==> config.mk <==
export PLATFORM = ihp-sg13g2
export DESIGN_NAME = dbg_guv_log_arb
export DESIGN_NICKNAME = d
export VERILOG_FILES = /design/src/rtl/dbg_guv_log_arb.sv
export SDC_FILE = /design/constraint.sdc
export NUM_CORES = 1
export LEC_CHECK = 0
export ABC_AREA = 0
export BUFFER_PORTS_ARGS = -buffer_cell sg13g2_buf_1
export CAP_MARGIN = 20
export CORE_MARGIN = 20
export CORE_UTILIZATION = 49
export CTS_BUF_LIST = sg13g2_buf_4
export CTS_CLUSTER_SIZE = 4
export DETAILED_ROUTE_END_ITERATION = 12
export HOLD_SLACK_MARGIN = 0.02
export PLACE_DENSITY = 0.8
export SLEW_MARGIN = 5
export SYNTH_ARGS = -nofsm -noshare
export SYNTH_HDL_FRONTEND = slang
export SYNTH_SLANG_ARGS = --single-unit
==> constraint.sdc <==
create_clock -name clk -period 1.1 [get_ports clk]
set_clock_uncertainty 0.05 [all_clocks]
set_input_delay 0.055 -clock clk [delete_from_list [all_inputs] [get_ports clk]]
set_output_delay 0.055 -clock clk [all_outputs]
set_load 0.01 [all_outputs]
==> src/rtl/dbg_guv_log_arb.sv <==
// rtl/dbg_guv_log_arb.sv - packet-aware round-robin merge of dbg_guv log streams into one uplink
// Defining DBG_GUV_LOG_ARB_HDR_EN prepends a per-source sequence header flit to every packet.
module dbg_guv_log_arb #(
  parameter int N_IN       = 4,
  parameter int DATA_WIDTH = 32,
  localparam int SEL_WIDTH = $clog2(N_IN)
) (
  input  logic                         clk,
  input  logic                         rst,
  input  logic [N_IN*DATA_WIDTH-1:0]   logs_TDATA,
  input  logic [N_IN-1:0]              logs_TVALID,
  input  logic [N_IN-1:0]              logs_TLAST,
  output logic [N_IN-1:0]              logs_TREADY,
  output logic [DATA_WIDTH-1:0]        out_TDATA,
  output logic                         out_TVALID,
  output logic                         out_TLAST,
  output logic [SEL_WIDTH-1:0]         out_TID,
  input  logic                         out_TREADY
);

  typedef enum logic [1:0] {
    S_IDLE,
    S_PASS
`ifdef DBG_GUV_LOG_ARB_HDR_EN
    , S_HDR
`endif
  } state_t;

  localparam logic [SEL_WIDTH:0] N_IN_W = (SEL_WIDTH+1)'(N_IN);

  state_t                 state, state_nxt;
  logic [SEL_WIDTH-1:0]   grant, ptr;
  logic [DATA_WIDTH-1:0]  src_data [N_IN];

  logic                   scan_found;
  logic [SEL_WIDTH-1:0]   scan_idx;
  logic [SEL_WIDTH:0]     cand;

  logic [DATA_WIDTH-1:0]  sb_data [2];
  logic                   sb_last [2];
  logic [SEL_WIDTH-1:0]   sb_tid  [2];
  logic                   sb_rd, sb_wr;
  logic [1:0]             sb_cnt;
  logic                   sb_full, push, pop;
  logic [DATA_WIDTH-1:0]  push_data;
  logic                   push_last;
  logic                   acc_in, acc_last;

  for (genvar i = 0; i < N_IN; i++) begin : g_src
    assign src_data[i] = logs_TDATA[i*DATA_WIDTH +: DATA_WIDTH];
  end

`ifdef DBG_GUV_LOG_ARB_HDR_EN
  logic [7:0] seq [N_IN];
  logic [7:0] hdr_src;
  assign hdr_src = 8'(grant);

  always_ff @(posedge clk) begin
    if (rst) begin
      for (int i = 0; i < N_IN; i++) seq[i] <= 8'd0;
    end else if (acc_last) begin
      seq[grant] <= seq[grant] + 8'd1;
    end
  end
`endif

  // Fullness comes only from the registered occupancy, keeping upstream ready off the uplink path.
  assign sb_full    = (sb_cnt == 2'd2);
  assign pop        = (sb_cnt != 2'd0) && out_TREADY;
  assign out_TVALID = (sb_cnt != 2'd0);
  assign out_TDATA  = sb_data[sb_rd];
  assign out_TLAST  = sb_last[sb_rd];
  assign out_TID    = sb_tid[sb_rd];

  // Iterate from the far end so the candidate closest to ptr wins.
  always_comb begin
    scan_found = 1'b0;
    scan_idx   = '0;
    cand       = '0;
    for (int k = N_IN-1; k >= 0; k--) begin
      cand = {1'b0, ptr} + (SEL_WIDTH+1)'(k);
      if (cand >= N_IN_W) cand = cand - N_IN_W;
      if (logs_TVALID[cand[SEL_WIDTH-1:0]]) begin
        scan_found = 1'b1;
        scan_idx   = cand[SEL_WIDTH-1:0];
      end
    end
  end

  always_ff @(posedge clk) begin
    if (rst) state <= S_IDLE;
    else     state <= state_nxt;
  end

  always_comb begin
    state_nxt = state;
    case (state)
      S_IDLE: begin
        if (scan_found) begin
`ifdef DBG_GUV_LOG_ARB_HDR_EN
          state_nxt = S_HDR;
`else
          state_nxt = S_PASS;
`endif
        end
      end
`ifdef DBG_GUV_LOG_ARB_HDR_EN
      S_HDR:   if (!sb_full) state_nxt = S_PASS;
`endif
      S_PASS:  if (acc_last) state_nxt = S_IDLE;
      default: state_nxt = S_IDLE;
    endcase
  end

  always_comb begin
    logs_TREADY = '0;
    acc_in      = 1'b0;
    acc_last    = 1'b0;
    push        = 1'b0;
    push_data   = src_data[grant];
    push_last   = logs_TLAST[grant];
    if (state == S_PASS) begin
      logs_TREADY[grant] = !sb_full;
      acc_in             = logs_TVALID[grant] && !sb_full;
      acc_last           = acc_in && logs_TLAST[grant];
      push               = acc_in;
    end
`ifdef DBG_GUV_LOG_ARB_HDR_EN
    if (state == S_HDR) begin
      push      = !sb_full;
      push_data = {16'hDB60, seq[grant], hdr_src};
      push_last = 1'b0;
    end
`endif
  end

  always_ff @(posedge clk) begin
    if (rst) begin
      grant <= '0;
      ptr   <= '0;
    end else begin
      if (state == S_IDLE && scan_found) grant <= scan_idx;
      if (acc_last) ptr <= (grant == SEL_WIDTH'(N_IN-1)) ? '0 : grant + 1'b1;
    end
  end

  // Two-entry ring; a push never lands on the head while it is valid, so out_* hold under stall.
  always_ff @(posedge clk) begin
    if (rst) begin
      sb_rd  <= 1'b0;
      sb_wr  <= 1'b0;
      sb_cnt <= 2'd0;
      for (int i = 0; i < 2; i++) begin
        sb_data[i] <= '0;
        sb_last[i] <= 1'b0;
        sb_tid[i]  <= '0;
      end
    end else begin
      if (push) begin
        sb_data[sb_wr] <= push_data;
        sb_last[sb_wr] <= push_last;
        sb_tid[sb_wr]  <= grant;
        sb_wr          <= ~sb_wr;
      end
      if (pop) sb_rd <= ~sb_rd;
      sb_cnt <= sb_cnt + {1'b0, push} - {1'b0, pop};
    end
  end

endmodule

==> results of run 1 <==
==> timing repair <==
action,in CTS,in global routing
hold buffers,1,0
setup buffers,10,14
endpoints found under the setup margin,107,112
pin swaps,13,44
gates resized for setup,81,52
hold endpoints to repair,2,0
cloned,0,0
==> layout make-up <==
type,count,area [um2],share of cell area (%)
multi-input cells,333,4980,37.8
flip-flops and latches,80,3930,29.8
repair buffers,287,3380,25.6
tie cells,80,581,4.40
clock buffers,17,247,1.87
inverters,11,72.6,0.550
==> through the flow <==
stage / utilization, % / TNS, ns / setup WS [ns] / hold WS (ns)
after floorplan: - / -2.32 / -0.0563 / 0.164
after global placement: 61.9 / -0.817 / -0.0321 / 0.234
after detailed placement: 61.9 / -3.67 / -0.0985 / 0.240
after CTS: 66.8 / -3.63 / -0.0793 / 0.0772
after global routing: 69.4 / -10.54 / -0.173 / 0.0714
final: 69.4 / -6.17 / -0.117 / 0.101
==> worst max path at each step <==
| stage | endpoint | cells after the start |
|---|---|---|
| CTS | sb_data[0][3]$_SDFFCE_PN0P_ | 6 |
| global placement | sb_data[1][5]$_SDFFCE_PN0P_ | 6 |
| finish | sb_data[0][15]$_SDFFCE_PN0P_ | 6 |
| detailed placement | sb_data[0][3]$_SDFFCE_PN0P_ | 6 |
| global route | sb_data[0][18]$_SDFFCE_PN0P_ | 6 |
| floorplan | sb_tid[0][0]$_SDFFCE_PN0P_ | 8 |
==> cells in the final DEF (no fill, tap or decap), drive strengths merged, types with 2 or more instances in the layout <==
master,n
nand2,144
buf,303
mux4,34
dfrbpq,80
nor3,2
and4,3
a221oi,2
nand3,3
nand4,4
nor2,9
a21oi,77
inv,11
mux2,38
and2,3
tiehi,80
o21ai,6
xnor2,2
==> where the power goes <==
| group | internal, uW | switching (uW) | total (uW) |
|---|---|---|---|
| Clock | 563 | 643 | 1210 |
| Combinational | 819 | 667 | 1490 |
| Sequential | 4110 | 63.0 | 4180 |
| Total | 5500 | 1370 | 6870 |
==> routing by layer <==
metal / track usage (%) / wire (um) / vias to the layer above
Metal4: 0.0706 / 576 / 0
Metal1: - / - / 2335
Metal3: 13.3 / 9160 / 99
Metal2: 24.3 / 12900 / 2043
Metal5: 0 / 0 / -
==> critical path: stages, from the launching register on <==
cell and delay (ns):
dfrbpq_2 0.21, mux4_1 0.27, nand4_1 0.20, buf_4 0.17, buf_16 0.10, nand2_2 0.04
a21oi_2 0.05
==> cells by family after synthesis <==
| logic type | share of synthesized area, % |
|---|---|
| compound gates | 11.8 |
| other cells | 0.0756 |
| flops | 40.8 |
| xor+xnor | 0.302 |
| buf+inv | 9.32 |
| mux | 20.7 |
| simple gates | 17.0 |
==> flip-flops by register name, indices dropped and copies added, names as in the netlist, named ones only <==
| signal | flops |
|---|---|
| sb_tid | 4 |
| ptr | 2 |
| sb_wr | 1 |
| sb_data | 64 |
| sb_last | 2 |
| sb_rd | 1 |
| grant | 2 |
| state | 1 |
| sb_cnt | 2 |
==> metrics, run 1 <==
floorplan die width 180 um; worst-skew pair later-pin latency 0.28 ns; ratio of cells with drive above 1 in the final layout 37.3%; final WL 22.7 mm; placed cell areas 11800 um2; TritonCTS clock tree built; register area share after synthesis 40.8%; DR iter-0 viols 254; YS warnings 1; final worst slack -0.117 ns; Via Count 4477; R2R Path End sb_data[0][15]$_SDFFCE_PN0P_; setup violators final 76; Pwr Density 521 nW/um2; kind of critical path reg -> reg; peak supply drop 7.28 mV; top cells by count, synth 87 x nand2_2, 80 x dfrbpq_1, 60 x a21oi_2, 57 x nand2_1, 38 x mux2_1; CP arrival 1.32 ns; deepest clock path buffer count 2; I/O pin cnt 179; total gr overflow 0; Seq cells post-synth 80; Lkg Pwr 0.479 uW; mapped cell area 9600 um2; non-filler instance count after layout 808; Max-slew headroom 84.0%; diode count 0; Mean Syn Cell Area 20.5 um2; Design Area, Final 13200 um2; Well Taps 0; Worst Hold Class in -> reg; min-delay src logs_TDATA[18]; fin crit share 111%; flop2flop setup slack -0.12 ns; Worst Path Required 1.20 ns; Tmin final 1.22 ns; Yosys cell types 30; crit end category flop; Area Growth Syn to Fin 37.4%; core area 19000 um2; synthesized instance count 468; crit path from grant[0]$_SDFFE_PP0P_; htree depth 4; Total Routing Usage GR 9.11%; failing checks max-fanout violations, negative setup slack; Worst Tran Pin Value 0.401 ns; predominant post-synthesis flop cell dfrbpq_1; die area 32400 um2; Hold Path Stages 4; Starting Density 50.5%; DIE HEIGHT 180 um; CTS buffer count 17; R2R cell count 6; Yosys top cell area share 40.8%; cell taking the most area after synthesis dfrbpq_1; CTS clk-pin slew, worst paths 0.05 ns; Setup crit start kind flop; vias in the first global route 4647; fin. max-slew vios 0; floorplan row count 36; main area contributors after synthesis dfrbpq_1 41%, mux4_1 13%, nand2_2 9.9%; drt via density 5.54; fillers 837; top-count cell post-synth nand2_2; initial antenna violation count 0; Remaining DRCs 0; Tot Pwr 6870 uW; Hold Path End sb_data[1][18]$_SDFFCE_PN0P_; dpl hpwl 18.2 mm; Nets 949; crit-path max FO 7; root buffer cell buf_4; drt first pass iters 4; largest net degree at the start of global routing 17; Fin. Hold Viols 0; WL per Instance 28.0 um; status finished, violations left; max cap viols 0; RSZ-0062 raised after global routing true; FF-to-FF Start grant[0]$_SDFFE_PP0P_; post-placement cell count 768; pins over their fanout limit 1; Port Buf Inserts 178; antenna viol nets, final 0; RD Place Congestion 0.610; first-pass GRT wire length 33.0 mm; clk sinks 80; f_max 822 MHz
No activity file was read; power rests on OpenSTA's default activity.
==> inputs of run 2 (changes only) <==
--- a/config.mk
+++ b/config.mk
@@ -5,16 +5,14 @@
 export SDC_FILE = /design/constraint.sdc
 export NUM_CORES = 1
 export LEC_CHECK = 0
-export ABC_AREA = 0
 export BUFFER_PORTS_ARGS = -buffer_cell sg13g2_buf_1
 export CAP_MARGIN = 20
 export CORE_MARGIN = 20
-export CORE_UTILIZATION = 49
-export CTS_BUF_LIST = sg13g2_buf_4
+export CORE_UTILIZATION = 48
 export CTS_CLUSTER_SIZE = 4
 export DETAILED_ROUTE_END_ITERATION = 12
 export HOLD_SLACK_MARGIN = 0.02
-export PLACE_DENSITY = 0.8
+export PLACE_DENSITY = 0.79
 export SLEW_MARGIN = 5
 export SYNTH_ARGS = -nofsm -noshare
 export SYNTH_HDL_FRONTEND = slang
==> metrics, run 2 (synthesized netlist as in run 1, its figures left out) <==
status finished, violations left; failing checks max-fanout violations, negative setup slack; Well Taps 0 (unchanged); Setup crit start kind flop; I/O pin cnt 179 (unchanged); Tot Pwr 8670 uW (+26%); CTS buffer count 17 (unchanged); drt first pass iters 5 (+1); WL per Instance 27.9 um (-0.33%); TritonCTS clock tree built; final worst slack -0.0693 ns (+0.0474 ns); RSZ-0062 raised after global routing true; Design Area, Final 13200 um2 (+0.29%); diode count 0 (unchanged); ratio of cells with drive above 1 in the final layout 36.2% (-1.0 points); Area Growth Syn to Fin 37.8%; final WL 22.5 mm (-0.57%); CTS clk-pin slew, worst paths 0.03 ns (-0.02 ns); crit end category flop; f_max 855 MHz (+4.1%); initial antenna violation count 0 (unchanged); root buffer cell buf_8; Fin. Hold Viols 0 (unchanged); GR peak layer Metal2; Nets 947 (-0.21%); Setup TNS -2.92 ns (+3.25 ns); max cap viols 0 (unchanged); Total Routing Usage GR 8.88% (-0.23 points); fin crit share 106% (-4.3 points); DIE HEIGHT 181 um (+0.81%); Tmin final 1.17 ns (-0.0474 ns); largest net degree at the start of global routing 17 (unchanged); placed cell areas 11600 um2 (-1.2%); first-pass GRT wire length 33.7 mm (+2.2%); Pwr Density 655 nW/um2 (+26%); fin. max-slew vios 0 (unchanged); Worst Path Required 1.21 ns (about the same); max reg flops 64 (unchanged); vias in the first global route 4750 (+2.2%); peak supply drop 6.70 mV (-8.0%); antenna viol nets, final 0 (unchanged); total gr overflow 0 (unchanged); Metal3 usage 13.5% (+0.12 points); CP arrival 1.28 ns (-0.04 ns); DR iter-0 viols 165 (-35%); Metal2 Use GR 23.2% (-1.1 points); dpl hpwl 17.9 mm (-1.5%); commonest non-fill, non-tap cell in the layout buf_1; setup violators final 73 (-3.9%); crit-path max FO 7 (unchanged); Worst Hold Class in -> reg; core area 19200 um2 (+1.0%); Max-slew headroom 84.8% (+0.79 points); pre-CTS WS -0.132 ns (-0.0333 ns); Lkg Pwr 0.486 uW (+1.4%); kind of critical path reg -> reg; drt via density 5.54 (about the same); die area 32900 um2 (+1.6%); Regs by FF count sb_data x64, sb_tid x4; Port Buf Inserts 178 (unchanged); RD Place Congestion 0.613 (+0.38%); deepest clock path buffer count 2 (unchanged); floorplan die width 181 um (+0.81%); worst-skew pair later-pin latency 0.29 ns (about the same); clk sinks 80 (unchanged); Metal4 usage 0.0271% (-0.044 points); Largest Register sb_data; floorplan row count 36 (unchanged); Hold Slack 0.0925 ns (-0.00885 ns); Via Count 4469 (-0.18%); Starting Density 50.0% (-0.52 points); Worst Tran Pin Value 0.382 ns (-0.0198 ns); commonest cells after routing, fill and taps aside 209 x buf_1, 122 x nand2_2, 80 x tiehi; htree depth 4 (unchanged); Remaining DRCs 0 (unchanged); pins over their fanout limit 1 (unchanged)
[run 2: cell types whose count changed in the layout (fill, tap and decap cells not counted), moves of 2 or more]
cell,previous run,this run
a21oi_2,70,68
buf_16,19,24
a21oi_1,7,9
buf_2,26,33
buf_1,206,209
buf_4,23,6
[run 2: critical path: stages, from the launching register on]
cell      delay (ns)
dfrbpq_2        0.20
mux4_1          0.28
nand4_1         0.08
buf_4           0.14
buf_8           0.10
nand2_1         0.09
a21oi_2         0.09
[run 2: per-layer routing]
metal | vias up | routed length (um)
Metal4 | 0 | 285
Metal2 | 2072 | 13000
Metal1 | 2337 | -
Metal3 | 60 | 9270
Metal5 | - | 0
[run 2: metrics by stage]
step,std cells,utilization [%]
after detailed placement,759,60.5
after global routing,806,68.9
after CTS,792,66.9
final,806,68.9
after floorplan,547,-
after global placement,757,60.4
[run 2: what timing repair did]
action	in CTS	in global routing
setup buffers	14	16
hold buffers	2	0
pin swaps	11	10
gates resized for setup	56	49
endpoints found under the setup margin	102	99
endpoints found under the hold margin	4	0
[run 2: path summary, 6_finish.rpt]
path / depth (start not counted) / slack, ns / from / endpoint
max reg2reg: 6 / -0.07 / grant[0]$_SDFFE_PP0P_ / sb_data[0][1]$_SDFFCE_PN0P_
min: 4 / 0.09 / logs_TDATA[9] / sb_data[0][9]$_SDFFCE_PN0P_
min reg2reg: 2 / 0.25 / sb_data[1][19]$_SDFFCE_PN0P_ / sb_data[1][19]$_SDFFCE_PN0P_
max: 6 / -0.07 / grant[0]$_SDFFE_PP0P_ / sb_data[0][1]$_SDFFCE_PN0P_
[run 2: final cells by class]
| cell class | count | area [um2] |
|---|---|---|
| inverters | 11 | 65.3 |
| fillers | 853 | 5970 |
| multi-input cells | 333 | 4970 |
| tie cells | 80 | 581 |
| flip-flops and latches | 80 | 3930 |
| clock buffers | 17 | 749 |
| repair buffers | 285 | 2940 |
[run 2: where the power goes]
part	switching, uW	total, uW	internal, uW
registers	64.2	4190	4130
logic	645	1360	719
clock network	938	3110	2170
total	1650	8670	7020
==> inputs of run 3 (changes only) <==
==> constraint.sdc (replaced) <==
create_clock -name clk -period 1.1 [get_ports clk]
set_clock_uncertainty 0.05 [all_clocks]
set_input_delay 0.165 -clock clk [delete_from_list [all_inputs] [get_ports clk]]
set_output_delay 0.165 -clock clk [all_outputs]
set_load 0.01 [all_outputs]
==> metrics, run 3 (synthesized netlist as in run 1, its figures left out) <==
crit end category flop; setup violators final 113 (+55%); Worst Hold Class in -> reg; kind of critical path reg -> reg; CTS clk-pin slew, worst paths 0.03 ns (about the same); pins over their fanout limit 1 (unchanged); Via Count 4476 (+0.16%); total gr overflow 0 (unchanged); antenna viol nets, final 0 (unchanged); floorplan die width 181 um (unchanged); Total Routing Usage GR 9.03% (+0.15 points); CTS buffer count 17 (unchanged); htree depth 4 (unchanged); fin. max-slew vios 0 (unchanged); root buffer cell buf_8; floorplan row count 36 (unchanged); worst-skew pair later-pin latency 0.30 ns (about the same); Hold Path Stages 3 (-1); R2R Path End sb_data[0][24]$_SDFFCE_PN0P_; min-delay src out_TREADY; Setup crit start kind flop; WL per Instance 29.2 um (+4.5%); status finished, violations left; fin crit share 112% (+5.4 points); commonest cells after routing, fill and taps aside 171 x buf_1, 118 x nand2_2, 80 x tiehi; Fin. Hold Viols 0 (unchanged); deepest clock path buffer count 2 (unchanged); first-pass GRT wire length 33.5 mm (-0.45%); Design Area, Final 13800 um2 (+4.2%); Util after Layout 71.8% (+2.9 points); max cap viols 0 (unchanged); largest net degree at the start of global routing 17 (unchanged); Area Growth Syn to Fin 43.6%; crit-path max FO 8 (+1); die area 32900 um2 (unchanged); diode count 0 (unchanged); initial antenna violation count 0 (unchanged); crit path from grant[0]$_SDFFE_PP0P_; Remaining DRCs 0 (unchanged); flop2flop setup slack -0.13 ns (-0.06 ns); Well Taps 0 (unchanged); Pwr Density 642 nW/um2 (-2.1%); failing checks max-fanout violations, negative setup slack; DIE HEIGHT 181 um (unchanged); Tmin final 1.23 ns (+0.0597 ns); dpl hpwl 17.8 mm (-0.52%); I/O pin cnt 179 (unchanged); placed cell areas 11700 um2 (+0.80%); non-filler instance count after layout 803 (-0.37%); peak supply drop 7.05 mV (+5.2%); commonest non-fill, non-tap cell in the layout buf_1; Hold Path End sb_cnt[0]$_SDFF_PP0_; core area 19200 um2 (unchanged); Worst Path Required 1.22 ns (about the same); TritonCTS clock tree built; max reg flops 64 (unchanged); RSZ-0062 raised after global routing true; Largest Register sb_data; final WL 23.4 mm (+4.1%); Worst Tran Pin Value 0.284 ns (-0.0976 ns); ratio of cells with drive above 1 in the final layout 40.7% (+4.5 points); Nets 944 (-0.32%); vias in the first global route 4650 (-2.1%); Tot Pwr 8850 uW (+2.1%); FF-to-FF Start grant[0]$_SDFFE_PP0P_; drt via density 5.57 (+0.53%); RD Place Congestion 0.609 (-0.64%); Max-slew headroom 88.7% (+3.9 points); post-placement cell count 763 (+0.53%); Lkg Pwr 0.476 uW (-1.9%); CP arrival 1.35 ns (+0.07 ns); Hold Slack 0.0928 ns (+0.000297 ns); drt first pass iters 4 (-1); Port Buf Inserts 178 (unchanged); final worst slack -0.129 ns (-0.0597 ns); DR iter-0 viols 244 (+48%); Starting Density 50.0% (unchanged); Regs by FF count sb_data x64, sb_tid x4; clk sinks 80 (unchanged); f_max 814 MHz (-4.9%); R2R cell count 6 (unchanged)
[run 3: changes by cell type in the layout (fill, tap and decap cells not counted), sizes merged]
| cell | delta |
|---|---|
| buf | -1 |
| dlygate4sd3 | -2 |
[run 3: how the worst max path moves through the flow]
stage                                              end  cells after the start  slack [ns]
final                     sb_data[0][24]$_SDFFCE_PN0P_                      6       -0.13
after global routing      sb_data[0][22]$_SDFFCE_PN0P_                      6       -0.23
after CTS                 sb_data[1][16]$_SDFFCE_PN0P_                      6       -0.11
after detailed placement  sb_data[1][13]$_SDFFCE_PN0P_                      7       -0.17
after global placement    sb_data[1][12]$_SDFFCE_PN0P_                      6       -0.15
after floorplan             sb_tid[0][0]$_SDFFCE_PN0P_                      8       -0.06
[run 3: layout make-up]
| cell class | instances | area (um2) |
|---|---|---|
| clock buffer | 17 | 749 |
| multi-input combinational | 333 | 4960 |
| fill | 803 | 5420 |
| sequential | 80 | 3930 |
| timing repair buffer | 282 | 3510 |
| inverter | 11 | 59.9 |
| tie | 80 | 581 |
[run 3: worst max-delay path, stage by stage (launching register included)]
cell      delay [ns]
dfrbpq_2        0.19
mux4_1          0.27
nand4_1         0.20
buf_2           0.17
buf_8           0.11
nand2_2         0.04
a21oi_2         0.06
[run 3: power breakdown]
part / switching, uW / internal (uW) / total, uW
Combinational: 681 / 853 / 1530
Clock: 943 / 2170 / 3120
Sequential: 65.6 / 4130 / 4200
[run 3: per-stage QoR]
step	setup WS (ns)	setup TNS [ns]
floorplan	-0.0563	-2.32
global placement	-0.145	-7.75
detailed placement	-0.170	-9.15
CTS	-0.107	-7.76
global route	-0.232	-16.39
finish	-0.129	-7.92
[run 3: routing by layer]
layer / up-vias / routed length [um] / track usage, %
Metal5: - / 0 / 0
Metal4: 0 / 566 / 0.0542
Metal3: 97 / 9460 / 13.4
Metal2: 2053 / 13400 / 23.9
Metal1: 2326 / - / -
[run 3: timing repair]
| item | CTS | global route |
|---|---|---|
| hold buffers | 0 | 0 |
| pin swaps | 15 | 33 |
| gates resized for setup | 97 | 68 |
| cloned | 0 | 0 |
| endpoints found under the setup margin | 110 | 116 |
| setup buffers | 14 | 13 |
